### src/rtl/xor_bus_responder.sv
// Memory-mapped XOR decryptor: ciphertext written to DATA is XORed with the key and queued for readback.
// Optional macro XOR_LFSR_KEY_EN turns the key into an 8-bit Fibonacci LFSR keystream.
module xor_bus_responder #(
  parameter int                WORD_W    = 8,
  parameter int                ADDR_W    = 8,
  parameter logic [ADDR_W-1:0] BASE_ADDR = 8'hF0,
  parameter int                DEPTH     = 4
) (
  input  logic              clock,
  input  logic              reset,
  input  logic [ADDR_W-1:0] addr,
  input  logic [WORD_W-1:0] bus_in,
  input  logic              wr_en,
  input  logic              rd_en,
  output logic [WORD_W-1:0] bus_out,
  output logic              bus_drive
);

  localparam int PTR_W = (DEPTH > 1) ? $clog2(DEPTH) : 1;
  localparam int CNT_W = PTR_W + 1;
  localparam logic [PTR_W-1:0] PTR_ONE = PTR_W'(1);
  localparam logic [CNT_W-1:0] CNT_ONE = CNT_W'(1);
  localparam logic [CNT_W-1:0] CNT_FULL = CNT_W'(DEPTH);

  logic [WORD_W-1:0] mem [DEPTH];

  logic [PTR_W-1:0]  rd_ptr_reg, rd_ptr_next;
  logic [PTR_W-1:0]  wr_ptr_reg, wr_ptr_next;
  logic [CNT_W-1:0]  count_reg, count_next;
  logic [WORD_W-1:0] key_reg, key_next;
  logic              ovf_reg, ovf_next;
  logic              unf_reg, unf_next;
  logic              err_reg, err_next;
  logic [WORD_W-1:0] bus_out_reg, bus_out_next;
  logic              bus_drive_reg, bus_drive_next;

  logic              hit;
  logic [1:0]        off;
  logic              full;
  logic              empty;
  logic [WORD_W-1:0] status;
  logic              mem_we;
  logic [WORD_W-1:0] mem_wdata;

  assign hit   = (addr[ADDR_W-1:2] == BASE_ADDR[ADDR_W-1:2]);
  assign off   = addr[1:0];
  assign full  = (count_reg == CNT_FULL);
  assign empty = (count_reg == '0);

  always_comb begin
    status      = '0;
    status[4:0] = {err_reg, unf_reg, ovf_reg, full, empty};
  end

  always_comb begin
    rd_ptr_next    = rd_ptr_reg;
    wr_ptr_next    = wr_ptr_reg;
    count_next     = count_reg;
    key_next       = key_reg;
    ovf_next       = ovf_reg;
    unf_next       = unf_reg;
    err_next       = err_reg;
    bus_out_next   = bus_out_reg;
    bus_drive_next = 1'b0;
    mem_we         = 1'b0;
    mem_wdata      = bus_in ^ key_reg;

    if (hit && wr_en && rd_en) begin
      // Colliding strobes: neither access happens, the bus stays released.
      err_next = 1'b1;
    end else if (hit && wr_en) begin
      case (off)
        2'd0: begin
          if (full) begin
            ovf_next = 1'b1;
          end else begin
            mem_we      = 1'b1;
            wr_ptr_next = wr_ptr_reg + PTR_ONE;
            count_next  = count_reg + CNT_ONE;
`ifdef XOR_LFSR_KEY_EN
            key_next = {key_reg[6:0], key_reg[7] ^ key_reg[5] ^ key_reg[4] ^ key_reg[3]};
`endif
          end
        end
        2'd1: key_next = bus_in;
        2'd3: begin
          if (bus_in[0]) begin
            rd_ptr_next = '0;
            wr_ptr_next = '0;
            count_next  = '0;
          end
          if (bus_in[1]) begin
            ovf_next = 1'b0;
            unf_next = 1'b0;
            err_next = 1'b0;
          end
        end
        default: ;
      endcase
    end else if (hit && rd_en) begin
      bus_drive_next = 1'b1;
      case (off)
        2'd0: begin
          if (empty) begin
            bus_out_next = '0;
            unf_next     = 1'b1;
          end else begin
            bus_out_next = mem[rd_ptr_reg];
            rd_ptr_next  = rd_ptr_reg + PTR_ONE;
            count_next   = count_reg - CNT_ONE;
          end
        end
        2'd1:    bus_out_next = key_reg;
        2'd2:    bus_out_next = status;
        default: bus_out_next = '0;
      endcase
    end
  end

  // Storage carries no reset; validity is tracked entirely by the pointers and count.
  always_ff @(posedge clock) begin
    if (mem_we) begin
      mem[wr_ptr_reg] <= mem_wdata;
    end
  end

  always_ff @(posedge clock or posedge reset) begin
    if (reset) begin
      rd_ptr_reg    <= '0;
      wr_ptr_reg    <= '0;
      count_reg     <= '0;
      key_reg       <= '0;
      ovf_reg       <= 1'b0;
      unf_reg       <= 1'b0;
      err_reg       <= 1'b0;
      bus_out_reg   <= '0;
      bus_drive_reg <= 1'b0;
    end else begin
      rd_ptr_reg    <= rd_ptr_next;
      wr_ptr_reg    <= wr_ptr_next;
      count_reg     <= count_next;
      key_reg       <= key_next;
      ovf_reg       <= ovf_next;
      unf_reg       <= unf_next;
      err_reg       <= err_next;
      bus_out_reg   <= bus_out_next;
      bus_drive_reg <= bus_drive_next;
    end
  end

  assign bus_out   = bus_out_reg;
  assign bus_drive = bus_drive_reg;

endmodule

### config.mk
export PLATFORM = ihp-sg13g2
export DESIGN_NAME = xor_bus_responder
export DESIGN_NICKNAME = d
export VERILOG_FILES = /design/src/rtl/xor_bus_responder.sv
export SDC_FILE = /design/constraint.sdc
export NUM_CORES = 1
export LEC_CHECK = 0
export BUFFER_PORTS_ARGS = -buffer_cell sg13g2_buf_2
export CORE_MARGIN = 20
export CORE_UTILIZATION = 40
export CTS_BUF_LIST = sg13g2_buf_8 sg13g2_buf_16
export DETAILED_ROUTE_END_ITERATION = 7
export PLACE_DENSITY = 0.7
export SYNTH_ARGS = -nofsm -noshare
export SYNTH_HDL_FRONTEND = slang
export SYNTH_SLANG_ARGS = --single-unit
export TNS_END_PERCENT = 30
### constraint.sdc
create_clock -name clock -period 1.8 [get_ports clock]
set_clock_uncertainty 0.05 [all_clocks]
set_input_delay 0.09 -clock clock [delete_from_list [all_inputs] [get_ports clock]]
set_output_delay 0.09 -clock clock [all_outputs]
set_load 0.01 [all_outputs]
Yosys cells after proc, flatten, opt, wreduce, memory -nomap -nowiden --
Memory sizes are Yosys's and may differ from the RTL's. Index checks and enable logic that the tools add are counted.
Word-level totals: register bits 27, RAM bits 32, bits of input ports 20, logic and storage cells 88, memories 1
Memories:
- mem | depth 4, width 8, read ports 1, clocked after Yosys merged registers in 0, wr ports 1, RTL line 25 | logic [WORD_W-1:0] mem [DEPTH];
Operators by class: $add $sub $neg 4, equality and inequality tests 15, multiplexer cells 36, bitwise gates (word level) 3, reduce and logical (&&, ||, !) cells 20
Operator list (count):
- $pmux W8 S3 | 1
- $mux W1 | 18
- $mux W3 | 6
- $mux W2 | 7
- $reduce_bool A2 Y1 | 7
- $ne A2 B2 Y1 const B | 6
- $reduce_and A6 Y1 | 2
- $reduce_and A5 Y1 | 2
- $reduce_and A3 Y1 | 3
- $mux W8 | 1
- $xor A8 B8 Y8 | 1
- $reduce_and A7 Y1 | 1
- $eq A6 B6 Y1 const B | 1
- $ne A3 B3 Y1 const B | 2
- $pmux W3 S2 | 1
- $add A2 B1 Y2 const B | 2
- $eq A2 B2 Y1 const B | 2
- $ne A2 B1 Y1 const B | 2
- $pmux W2 S2 | 1
- $add A3 B1 Y3 const B | 1
- $eq A3 B3 Y1 const B | 1
- $logic_and A1 B1 Y1 | 3
- $logic_not A3 Y1 | 1
- $sub A3 B1 Y3 const B | 1
- other kinds (4) | 5

Logic depth before layout (Yosys ltp) --
Gate-level depths: netlist (run 1).
word-level depth 7, gate-level depth with buffers 9, depth with buffers taken out 6

Worst setup path after synthesis (run 1) --
OpenSTA, ideal clock, no wires.
path kind reg-to-reg, from reg rd_ptr_reg[0], to reg bus_out_reg[3] (netlist: bus_out[3]), setup time 128 ps, data arrival time 1025 ps, setup slack 597 ps, stages on the path, launching flop included 7, buffers on the path 1, period minus slack after synthesis 1203 ps, cell sequence dfrbpq_1 buf_1 mux4_1 a22oi_1 nor2_1 a21oi_1 a21oi_1
On the way: longest elaborated chain between the ends 3
Ends and longest elaborated chain:
- start: declaration | RTL line 27 | logic [PTR_W-1:0] rd_ptr_reg, rd_ptr_next;
- start signal: assignment | RTL line 139 | rd_ptr_reg <= rd_ptr_next;
- $mem_v2 Z4 W8
- $mux W8 | RTL line 104 | if (empty) begin
- $pmux W8 S3 | RTL line 102 | case (off)
- end signal: assignment | RTL line 146 | bus_out_reg <= bus_out_next;
- end: declaration | RTL line 34 | logic [WORD_W-1:0] bus_out_reg, bus_out_next;
No other way between the ends. A chain may end at the register's enable or synchronous reset.

Final worst setup path (run 1) --
from in rd_en, to mem mem[3][1]
On the way: longest elaborated chain between the ends 4
Ends and longest elaborated chain:
- start: declaration | RTL line 14 | input logic rd_en,
- $logic_and A1 B1 Y1 | RTL line 68 | if (hit && wr_en && rd_en) begin
- $mux W1 | RTL line 68
- $mux W1 | RTL line 122 | if (mem_we) begin
- $mux W1 (not written as such) | RTL line 123 | mem[wr_ptr_reg] <= mem_wdata;
- end: declaration | RTL line 25
No other way between the ends.

==> results.md, run 1 <==
- The critical path start-end classification is in2reg.
- The clock network is responsible for 47.8% of the overall power.
- The final reports fail on fanout limit.
- Clock tree synthesis selected as its root buffer the cell sg13g2_buf_8.
- Compared with the post-synthesis result, the final layout area differs by 25.9%.
- In this design, the critical path's most frequently occurring cell is sg13g2_nand3_1.
- The core outline area is 12600 um2.
- In this run, distinct cell masters in the synthesized netlist total 30.
- The endpoint type of the worst setup path is a flop.
- The port buffer count is 28.
- The fraction of power consumed by combinational cells is 4.2%.
- Setup repair after global routing left no endpoint under its margin.
- The share of the synthesized area in the top cell type is 54.0%.
- The post-synthesis cell count is 291.
- The antenna violation net count after detailed routing is 0.
- The antenna diode count is 0.
- Timing analysis after detailed placement gives a worst setup slack of 0.416 ns.
- The routed design has 9470 um of wire.
- The detailed placement HPWL is 7040 um.
- The count of inserted tapcells is 0.
- The TritonCTS buffer count is 17.
- The cell accounting for the most synthesized area is sg13g2_dfrbpq_1.
- The clock transition at the register clock pins on the worst setup and hold paths after CTS is 0.03 ns.
- Once placement finished, the instance area stood at 5810 um2.
- The internal power component is 3.21 mW.
- For this run, design rule violations remaining after detail routing come to 0.
- Counting flops and latches in the post-synthesis netlist gives 59.
- The final critical-path share of the clock period is 78.5%.
- The cell type of the slowest stage on the worst timing path is sg13g2_dlygate4sd3_1.
- The arrival time at the worst endpoint is 1.51 ns.
- Setup total negative slack on the finished layout was measured at 0 ns.
- The maximum net fanout on the critical path is 8.
- The post-synthesis cell area is 5350 um2.
- Entering global routing, the biggest net connects 17 pins.
- The leakage power total is 420 nW.
- Counting the fill cells in the layout gives 662.
- The final hold violation count came to 0.
- Setup violations remaining at the end of the flow were counted as 0.
- The first detailed-routing pass ran for 4 iterations.
- The congestion estimate from routability-driven global placement came to 0.453.
- For this run, the number of Yosys warnings is 1.
- The path class of the tightest hold or removal check is in2reg.
- The core occupancy in the finished layout is 53.3%.
- For this run the aggregate overflow at the end of global routing stands at 0.
- By area the synthesized netlist is led by sg13g2_dfrbpq_1 (54%), sg13g2_o21ai_1 (6.8%), sg13g2_mux4_1 (5.7%).
- The achievable frequency is 707 MHz.
- Dividing the detail-routed via count by the number of cells gives 6.13.
- For this run, the leading register cell type out of synthesis is sg13g2_dfrbpq_1.
- The number of placed instances, taps included, is 359.
- The number of max-fanout violations in the final report is 1.
- The number of antenna violations at the first check in global routing was 0.
- At the end of the flow, the number of nets in the layout was 407.
- For this run, the number of standard cells in the final layout without fillers is 390.
- The die is 156 um wide.
- The sequential group share of total power is 48.1%.
- The via count of the first global-routing pass came to 2449.
- The overall power is 3.80 mW.
- The switching power share of the total is 15.5%.
- Counting I/O delays and the setup requirement, the final critical path takes 1.41 ns.
- The floorplan step defined a die boundary enclosing 24200 um2.
- The total number of H-tree levels is 4.
- TritonCTS built the clock tree.
- The startpoint of the most critical hold path is addr[0].
- For the worst setup path, the data required time is 1.89 ns.
- The share of final-layout standard cells stronger than drive strength 1 is 12.8%.
- The flow ran to the end, but the final reports show violations.
- Across the run, the number of max-cap violations was 0.
- The number of rows in the core area is 29.
- In this design, the stage delay of the slowest critical-path cell is 0.36 ns.
- The number of primary I/O pins is 29.
- The net switching power figure is 0.589 mW.
- Once the floorplan was initialized, standard cells occupied 42.4% of the core.
- The detailed router finished its first iteration with 180 violations.
- STA classifies the critical path startpoint as an input port.
- The signal on the critical path passes through dlygate4sd3_1 > buf_2 > nor2b_1 > nand3_1 > nor4_2 > nand3_1 > buf_1 > o21ai_1.
- The startpoint identified for the worst register-to-register timing path is count_reg[1]$_DFFE_PP0P_.
- Final hold analysis gives a worst-case slack of 0.0404 ns.
- Dividing the synthesized area by the synthesized cell count gives 18.4 um2.
- The register with the most flip-flops in the layout has 32 of them.
- CTS saw 59 sinks.
- The finished cells cover 6740 um2.
- Across every metal layer, demand over resource in global routing totals 5.80%.
- The sequential element share of the synthesized area is 54.0%.
- IR analysis of the VDD net gives a maximum drop of 0.00913 V.
- The worst max-slew margin expressed relative to the limit is 81.2%.
- The worst path meets setup with 0.387 ns of slack.
- The routed layout has 2391 vias.
- The pin slew with the least headroom to its limit is 0.473 ns.
- The max-slew violation count is 0.
- The clock passes through at most 2 buffers.
- After detailed routing, the average wire length per cell comes to 24.3 um.
- For the worst-skew pair, the clock arrives at the later sink with an insertion delay of 0.29 ns.
- Power spread over the standard cell area amounts to 565 nW/um2.
- The die boundary height is 156 um.
- The first-pass GRT wire length is 15500 um.
- The critical path startpoint is rd_en.
==> cell usage after synthesis, drive strengths merged (5+ instances only) <==
cell type and n:
dfrbpq 59, xnor2 8, nor2 22, buf 17
nor3 5, nor2b 7, o21ai 40, a22oi 10
a21oi 24, nand3 11, mux4 8, nand2 42
mux2 11, inv 8
==> cells in the final DEF, fill, tap and decap left out, types with 2 or more instances in the layout <==
cell type             synthesis  routed
sg13g2_tiehi                  1      32
sg13g2_nor2_2                 2       2
sg13g2_mux2_1                11      11
sg13g2_inv_1                  8      13
sg13g2_dlygate4sd3_1          0       9
sg13g2_a21oi_1               24      24
sg13g2_nand2_1               42      42
sg13g2_nor2_1                20      20
sg13g2_or2_1                  3       3
sg13g2_mux4_1                 8       8
sg13g2_nand3_1               11      11
sg13g2_nor4_1                 2       2
sg13g2_o21ai_1               40      40
sg13g2_buf_2                  2      28
sg13g2_xnor2_1                8       8
sg13g2_and2_1                 3       3
sg13g2_buf_1                  8      26
sg13g2_nor2b_1                6       6
sg13g2_nand2b_1               4       4
sg13g2_dfrbpq_1              59      59
sg13g2_nor3_1                 4       4
sg13g2_a22oi_1               10      10
sg13g2_buf_16                 0      16
sg13g2_nand3b_1               2       2
==> repair_timing <==
action,in CTS,in global routing
endpoints found under the hold margin,9,0
setup buffers,0,0
gates resized for setup,0,0
hold buffers,9,0
==> routing by layer <==
| layer | share of wire [%] | up-vias | GRT usage, % | routed length, um |
|---|---|---|---|---|
| Metal5 | 0 | - | 0 | 0 |
| Metal4 | 1.8 | 0 | 0 | 174 |
| Metal3 | 42 | 47 | 8.78 | 4020 |
| Metal2 | 56 | 1108 | 15.2 | 5280 |
| Metal1 | - | 1236 | - | - |
==> worst paths after layout <==
path                                                   to  depth (start not counted)  slack (ns)
worst max-delay path                  mem[3][1]$_DFFE_PP_                          8        0.39
worst min-delay path             count_reg[2]$_DFFE_PP0P_                          4        0.04
worst max register to register        mem[3][1]$_DFFE_PP_                          6        0.49
worst min register to register        mem[3][4]$_DFFE_PP_                          2        0.23
max in group asynchronous       wr_ptr_reg[1]$_DFFE_PP0P_                          3        1.27
min in group asynchronous          bus_out[7]$_DFFE_PP0P_                          2        0.10
==> power groups by stage <==
stage	clock network, mW	logic (mW)	registers, mW
finish	1.82	0.158	1.83
global route	1.89	0.176	1.83
CTS	1.84	0.157	1.83
detailed placement	0	0.144	1.84
global placement	0	0.141	1.84
floorplan	0	0.0810	1.84
==> area by class of cell <==
type                    instances  area, um2  area share, %
inverters                       8       43.5          0.646
multi-input cells             206       2200           32.7
clock inverters                 5       27.2          0.404
flip-flops and latches         59       2890           42.9
tie cells                      32        232           3.45
repair buffers                 63        590           8.75
clock buffers                  17        749           11.1
==> worst max-delay path, delay by kind of cell <==
family                 cells  cell delay [ns]
and+or+nand+nor            4             0.64
buffers and inverters      3             0.64
AOI/OAI and AO/OA          1             0.14
==> logic make-up after synthesis <==
group                     share of synthesized area [%]
AOI/OAI and AO/OA                                  13.2
xor gates and xnor gates                           2.17
buffers and inverters                              4.65
DFF                                                54.0
muxes                                              9.43
other                                             0.136
and+or+nand+nor                                    16.4
(Power assumes the default switching activity.)
==> run 2, diff against run 1 <==
==> constraint.sdc (replaced) <==
create_clock -name clock -period 1.4 [get_ports clock]
set_clock_uncertainty 0.05 [all_clocks]
set_input_delay 0.07 -clock clock [delete_from_list [all_inputs] [get_ports clock]]
set_output_delay 0.07 -clock clock [all_outputs]
set_load 0.01 [all_outputs]
==> results.md, run 2 (synthesis gave the netlist of run 1 again) <==
- The count of inserted tapcells was 0 (unchanged).
- The port buffer count was 28 (unchanged).
- The max-slew violation count is 0 (unchanged).
- The die area is 24200 um2 (unchanged).
- The wire length per cell after detailed routing is 23.2 um (-4.4%).
- The average via count per standard cell is 5.94 (-3.1%).
- The number of maximum-capacitance constraint violations came to 0 (unchanged).
- The worst register-to-register path ends at mem[2][7]$_DFFE_PP_.
- The count of clock tree sinks came to 59 (unchanged).
- The final hold violation count is 0 (unchanged).
- The overall power was 4.89 mW (+29%).
- The number of antenna violations at the first check in global routing is 0 (unchanged).
- The detailed-routed wire length on Metal3 is 3920 um (-2.5%).
- The number of primary I/O pins came to 29 (unchanged).
- The worst setup path is of the in2reg kind.
- TritonCTS built the clock tree.
- The largest buffer count on any clock path is 2 (unchanged).
- The arrival time at the worst endpoint is 1.40 ns (-0.11 ns).
- In this run the worst setup path terminates at mem[0][1]$_DFFE_PP_.
- The depth of the worst register-to-register path is 7 (+1).
- The maximum cell stage delay along the critical path is 0.36 ns (about the same).
- The initial core utilization is 42.4% (unchanged).
- The number of vias after detailed routing is 2393 (+0.084%).
- The Metal2 wire length is 5260 um (-0.34%).
- The number of detailed-routing iterations run before antenna repair came to 4 (unchanged).
- The first-pass GRT wire length is 15500 um (-0.46%).
- The clock network latency to the later pin of the worst-skew pair was 0.29 ns (about the same).
- The global router's overall resource usage came to 5.70% (-0.10 points).
- The endpoint type of the worst setup path is a flop.
- The worst hold path belongs to the class in2async.
- The maximum net fanout on the critical path is 6 (-2).
- The width of the die is 156 um (unchanged).
- The TritonCTS buffer count is 17 (unchanged).
- The post-place setup slack is 0.0758 ns (-0.340 ns).
- Traced cell by cell, the critical path runs through dlygate4sd3_1 > buf_2 > nor2b_1 > nand3_1 > buf_1 > or4_1 > buf_1 > o21ai_1.
- The residual DRC count is 0 (unchanged).
- The final setup violation count came to 0 (unchanged).
- The leakage power total was 407 nW (-2.9%).
- The root buffer cell is sg13g2_buf_8.
- Dividing the final minimum period by the clock period gives 92.8%.
- The number of DRC markers in iteration 0 is 96 (-47%).
- The count of fill cells added during filler insertion is 674 (+1.8%).
- The run finished, with violations left.
- For this run, the top clock speed supported by timing is 770 MHz.
- The via count of the first global-routing pass was 2452 (+0.12%).
- The Metal4 wire length came to 179 um (+2.9%).
- The core outline area is 12600 um2 (unchanged).
- The total wire length is 9360 um (-1.2%).
- The launch instance of the worst register-to-register path is count_reg[0]$_DFFE_PP0P_.
- The number of rows in the core area is 29 (unchanged).
- The die boundary height is 156 um (unchanged).
- The core occupancy in the finished layout was 54.8% (+1.4 points).
- The largest net degree at the start of global routing was 17 (unchanged).
- The checks that failed: fanout limit.
- The total number of H-tree levels is 4 (unchanged).
- The worst supply voltage drop on vdd came to 0.00724 V (-21%).
- The global placement routability congestion was 0.453 (unchanged).
- The aggregate global routing overflow is 0 (unchanged).
- Leaving out fill and tap cells, the most frequent cells in the layout are sg13g2_dfrbpq_1 (59), sg13g2_nand2_1 (42), sg13g2_o21ai_1 (40), sg13g2_buf_2 (32), sg13g2_tiehi (32).
- The clock transition at the register clock pins on the worst setup and hold paths after CTS is 0.03 ns (about the same).
- The power density over the cells came to 707 nW/um2 (+25%).
- The number of max-fanout violations in the final report came to 1 (unchanged).
- The post-cts repair resize count is 0 (unchanged).
- The flip-flop count of the largest register, all copies and words added is 32 (unchanged).
- The hold slack is 0.0495 ns (+0.00909 ns).
- The startpoint kind of the worst setup timing path is an input port.
- The worst max-slew margin expressed relative to the limit came to 85.9% (+4.8 points).
- Subtracting the final worst setup slack from the clock period gives 1.30 ns.
- The setup slack on the worst flop-to-flop path is 0.21 ns (-0.28 ns).
- The antenna violation net count after detailed routing is 0 (unchanged).
- The setup slack after layout is 0.101 ns (-0.286 ns).
- The number of cells in the design after placement came to 369 (+2.8%).
- The cell type of the slowest stage on the worst timing path is sg13g2_dlygate4sd3_1.
- Leaving out fill and tap cells, the most frequent cell in the layout is sg13g2_dfrbpq_1.
- The count of non-filler cells in the finished layout is 403 (+3.3%).
- The final-stage net count is 420 (+3.2%).
- The pin slew with the least headroom to its limit was 0.353 ns (-0.120 ns).
- Among the stages of the critical path, the cell type that occurs most often is sg13g2_buf_1.
- The synthesis-to-finish area growth is 29.3%.
- The share of final-layout standard cells stronger than drive strength 1 is 15.1% (+2.3 points).
- The detailed placement HPWL is 6970 um (-0.95%).
- The antenna diode count came to 0 (unchanged).
- The post-route setup TNS is 0 ns (unchanged).
- Tracing the worst setup path back leads to its startpoint at rd_en.
- The placed cell area is 5950 um2 (+2.3%).
- The summed area of non-filler cells in the final layout was 6920 um2 (+2.7%).
- The required arrival time at the worst endpoint came to 1.50 ns (-0.39 ns).
[run 2: changes by cell type in the layout (fill, tap and decap cells not counted)]
cell,before,now
sg13g2_buf_8,1,3
sg13g2_dlygate4sd3_1,9,10
sg13g2_buf_2,28,32
sg13g2_buf_4,0,5
sg13g2_buf_1,26,27
[run 2: area by class of cell]
type | count | area (um2) | area share (%)
Clock inverter | 5 | 27.2 | 0.393
Multi-Input combinational cell | 206 | 2200 | 31.9
Clock buffer | 17 | 749 | 10.8
Timing Repair Buffer | 76 | 769 | 11.1
Inverter | 8 | 43.5 | 0.630
Sequential cell | 59 | 2890 | 41.8
Tie cell | 32 | 232 | 3.36
[run 2: metal layers]
layer | track usage [%] | part of all wire [%]
Metal4 | 0 | 1.9
Metal3 | 8.43 | 42
Metal2 | 15.2 | 56
Metal5 | 0 | 0
[run 2: power by group]
part	internal, mW	switching [mW]
Clock	1.71	0.608
Combinational	0.0930	0.122
Sequential	2.33	0.0188
Total	4.14	0.748
[run 2: critical path, delay by kind of cell]
kind,cells,cell delay [ns]
buffers and inverters,4,0.75
and+or+nand+nor,3,0.48
AOI/OAI and AO/OA,1,0.10
[run 2: how the worst min path moves through the flow]
stage / startpoint / endpoint / slack (ns)
floorplan: rd_en / err_reg$_DFFE_PP0P_ / 0.14
global placement: mem[3][2]$_DFFE_PP_ / mem[3][2]$_DFFE_PP_ / 0.22
detailed placement: bus_in[5] / key_reg[5]$_DFFE_PP0P_ / 0.22
CTS: addr[1] / wr_ptr_reg[0]$_DFFE_PP0P_ / 0.04
global route: reset / bus_drive$_DFF_PP0_ / 0.06
finish: reset / bus_drive$_DFF_PP0_ / 0.05
[run 2: repair_timing]
action                                  CTS  global route
endpoints found under the hold margin     9             0
endpoints found under the setup margin    0            27
hold buffers                             10             0
setup buffers                             0             2
==> run 3, diff against run 2 <==
--- a/config.mk
+++ b/config.mk
@@ -9,8 +9,9 @@
 export CORE_MARGIN = 20
 export CORE_UTILIZATION = 40
 export CTS_BUF_LIST = sg13g2_buf_8 sg13g2_buf_16
+export CTS_CLUSTER_SIZE = 4
 export DETAILED_ROUTE_END_ITERATION = 7
-export PLACE_DENSITY = 0.7
+export PLACE_DENSITY_LB_ADDON = 0.15
 export SYNTH_ARGS = -nofsm -noshare
 export SYNTH_HDL_FRONTEND = slang
 export SYNTH_SLANG_ARGS = --single-unit
==> results.md, run 3 (synthesis gave the netlist of run 1 again) <==
- The max-slew violation count came to 0 (unchanged).
- The clock transition at the register clock pins on the worst setup and hold paths after CTS is 0.03 ns (about the same).
- The number of DRC markers in iteration 0 was 72 (-25%).
- The die boundary height is 156 um (unchanged).
- The worst max-slew margin expressed relative to the limit is 86.4% (+0.49 points).
- The largest net degree at the start of global routing is 17 (unchanged).
- Leaving out fill and tap cells, the most frequent cell in the layout is sg13g2_dfrbpq_1.
- The antenna violation net count after detailed routing is 0 (unchanged).
- The maximum net fanout on the critical path was 4 (-2).
- The clock network latency to the later pin of the worst-skew pair is 0.29 ns (about the same).
- The required arrival time at the worst endpoint is 1.51 ns (about the same).
- The number of detailed-routing iterations run before antenna repair was 4 (unchanged).
- The root buffer cell is sg13g2_buf_8.
- The first-pass GRT wire length is 15500 um (about the same).
- The path with the worst hold slack has its endpoint at count_reg[2]$_DFFE_PP0P_.
- The die area was 24200 um2 (unchanged).
- The post-route setup TNS is 0 ns (unchanged).
- The depth of the worst register-to-register path is 6 (-1).
- The count of fill cells added during filler insertion is 676 (+0.30%).
- The pin slew with the least headroom to its limit came to 0.340 ns (-0.0124 ns).
- The number of max-fanout violations in the final report is 1 (unchanged).
- The global router's overall resource usage is 5.73% (+0.037 points).
- The multi-input logic area is 2200 um2 (unchanged).
- The initial core utilization was 42.4% (unchanged).
- The core outline area came to 12600 um2 (unchanged).
- The via count of the first global-routing pass is 2505 (+2.2%).
- The largest buffer count on any clock path is 2 (unchanged).
- The count of inserted tapcells came to 0 (unchanged).
- In this run the critical register-to-register path is captured at count_reg[0]$_DFFE_PP0P_.
- The hold slack is 0.0264 ns (-0.0231 ns).
- The endpoint type of the worst setup path is a flop.
- The final hold violation count is 0 (unchanged).
- The core occupancy in the finished layout is 54.5% (-0.29 points).
- In the layout the commonest cells are sg13g2_dfrbpq_1 (59), sg13g2_nand2_1 (42), sg13g2_o21ai_1 (40), sg13g2_buf_2 (33), sg13g2_tiehi (32).
- The detailed placement HPWL is 7150 um (+2.5%).
- The final reports fail on fanout limit.
- The worst supply voltage drop on vdd is 0.0190 V (+160%).
- The width of the die was 156 um (unchanged).
- The maximum cell stage delay along the critical path is 0.31 ns (-0.05 ns).
- The post-route minimum period is 1.24 ns (-0.0640 ns).
- The aggregate global routing overflow is 0 (unchanged).
- The most numerous cell type found on the critical path is sg13g2_nand3_1.
- The area occupied by registers is 2890 um2 (unchanged).
- The startpoint of the most critical hold path is addr[1].
- The wire length per cell after detailed routing is 23.6 um (+1.5%).
- The residual DRC count is 0 (unchanged).
- The synthesis-to-finish area growth is 28.6%.
- The number of vias after detailed routing is 2357 (-1.5%).
- The final-stage net count is 418 (-0.48%).
- The total number of H-tree levels came to 4 (unchanged).
- The signal on the critical path passes through nor2_1 > buf_1 > nand3_1 > nand3_1 > a221oi_1 > mux2_1.
- The achievable frequency is 810 MHz (+5.2%).
- The number of primary I/O pins is 29 (unchanged).
- Counting instances, the worst hold path has a depth of 4.
- The final setup violation count was 0 (unchanged).
- The power density over the cells came to 713 nW/um2 (+0.84%).
- The cell type of the slowest stage on the worst timing path is sg13g2_a221oi_1.
- The share of final-layout standard cells stronger than drive strength 1 is 15.0% (-0.17 points).
- The worst register-to-register path begins at count_reg[0]$_DFFE_PP0P_.
- The total wire length is 9450 um (+1.0%).
- The number of maximum-capacitance constraint violations is 0 (unchanged).
- The antenna diode count is 0 (unchanged).
- The global placement routability congestion is 0.456 (+0.53%).
- The average via count per standard cell is 5.88 (-1.0%).
- The number of rows in the core area is 29 (unchanged).
- The final critical-path share of the clock period is 88.2% (-4.6 points).
- The arrival time at the worst endpoint is 1.35 ns (-0.05 ns).
- The flip-flop count of the largest register, all copies and words added is 32 (unchanged).
- Setup repair after global routing left no endpoint under its margin.
- The port buffer count is 28 (unchanged).
- The setup slack on the worst flop-to-flop path is 0.16 ns (-0.05 ns).
- The run finished, with violations left.
- The worst hold-check path type is in2reg.
- The leakage power total is 409 nW (+0.35%).
- The number of antenna violations at the first check in global routing is 0 (unchanged).
- The count of clock tree sinks is 59 (unchanged).
- The TritonCTS clock tree is built.
- The worst setup path is launched from a flop.
- The TritonCTS buffer count came to 17 (unchanged).
- The critical path start-end classification is reg2reg.
## run 3: layout make-up
cell class              count  area share [%]
clock buffers              17            10.9
clock inverters             5           0.396
inverters                   8           0.633
multi-input cells         206            32.0
flip-flops and latches     59            42.0
tie cells                  32            3.38
repair buffers             74            10.7
## run 3: worst max path at each step
stage / start / end / cells after the start
floorplan: rd_ptr_reg[0]$_DFFE_PP0P_ / bus_out[3]$_DFFE_PP0P_ / 6
global placement: addr[7] / mem[3][2]$_DFFE_PP_ / 8
detailed placement: addr[7] / mem[1][7]$_DFFE_PP_ / 7
CTS: wr_en / err_reg$_DFFE_PP0P_ / 10
global route: count_reg[0]$_DFFE_PP0P_ / count_reg[2]$_DFFE_PP0P_ / 7
finish: count_reg[0]$_DFFE_PP0P_ / count_reg[0]$_DFFE_PP0P_ / 6
## run 3: metrics by stage
step	worst slack (ns)	instance area [um2]	total power [mW]	instances
floorplan	0.197	5580	2.47	322
global placement	0.0488	5910	2.56	367
detailed placement	0.0421	5910	2.56	367
CTS	0.0846	6870	4.93	400
global route	0.0154	6880	5.04	401
finish	0.165	6880	4.90	401
## run 3: what timing repair did
action                     in CTS  in global routing
hold buffers                   11                  0
setup buffers                   0                  1
setup endpoints to repair       0                  1
hold endpoints to repair       10                  0
resized for setup               0                  2
## run 3: layer usage
metal	up-vias	wire length, um	global-route usage (%)
Metal1	1256	-	-
Metal2	1085	4930	13.7
Metal3	16	4460	9.67
Metal4	0	65	0
Metal5	-	0	0
## run 3: worst max-delay path: cells and delay by family, from the launching register on
| family | cells | cell delay, ns |
|---|---|---|
| and+or+nand+nor | 3 | 0.21 |
| buffers and inverters | 1 | 0.11 |
| muxes | 1 | 0.23 |
| DFF | 1 | 0.20 |
| AOI/OAI and AO/OA | 1 | 0.31 |
## run 3: power breakdown
group,internal [mW],total [mW],switching (mW)
registers,2.33,2.35,0.0177
logic,0.0944,0.216,0.122
clock network,1.71,2.34,0.623
total,4.14,4.90,0.762
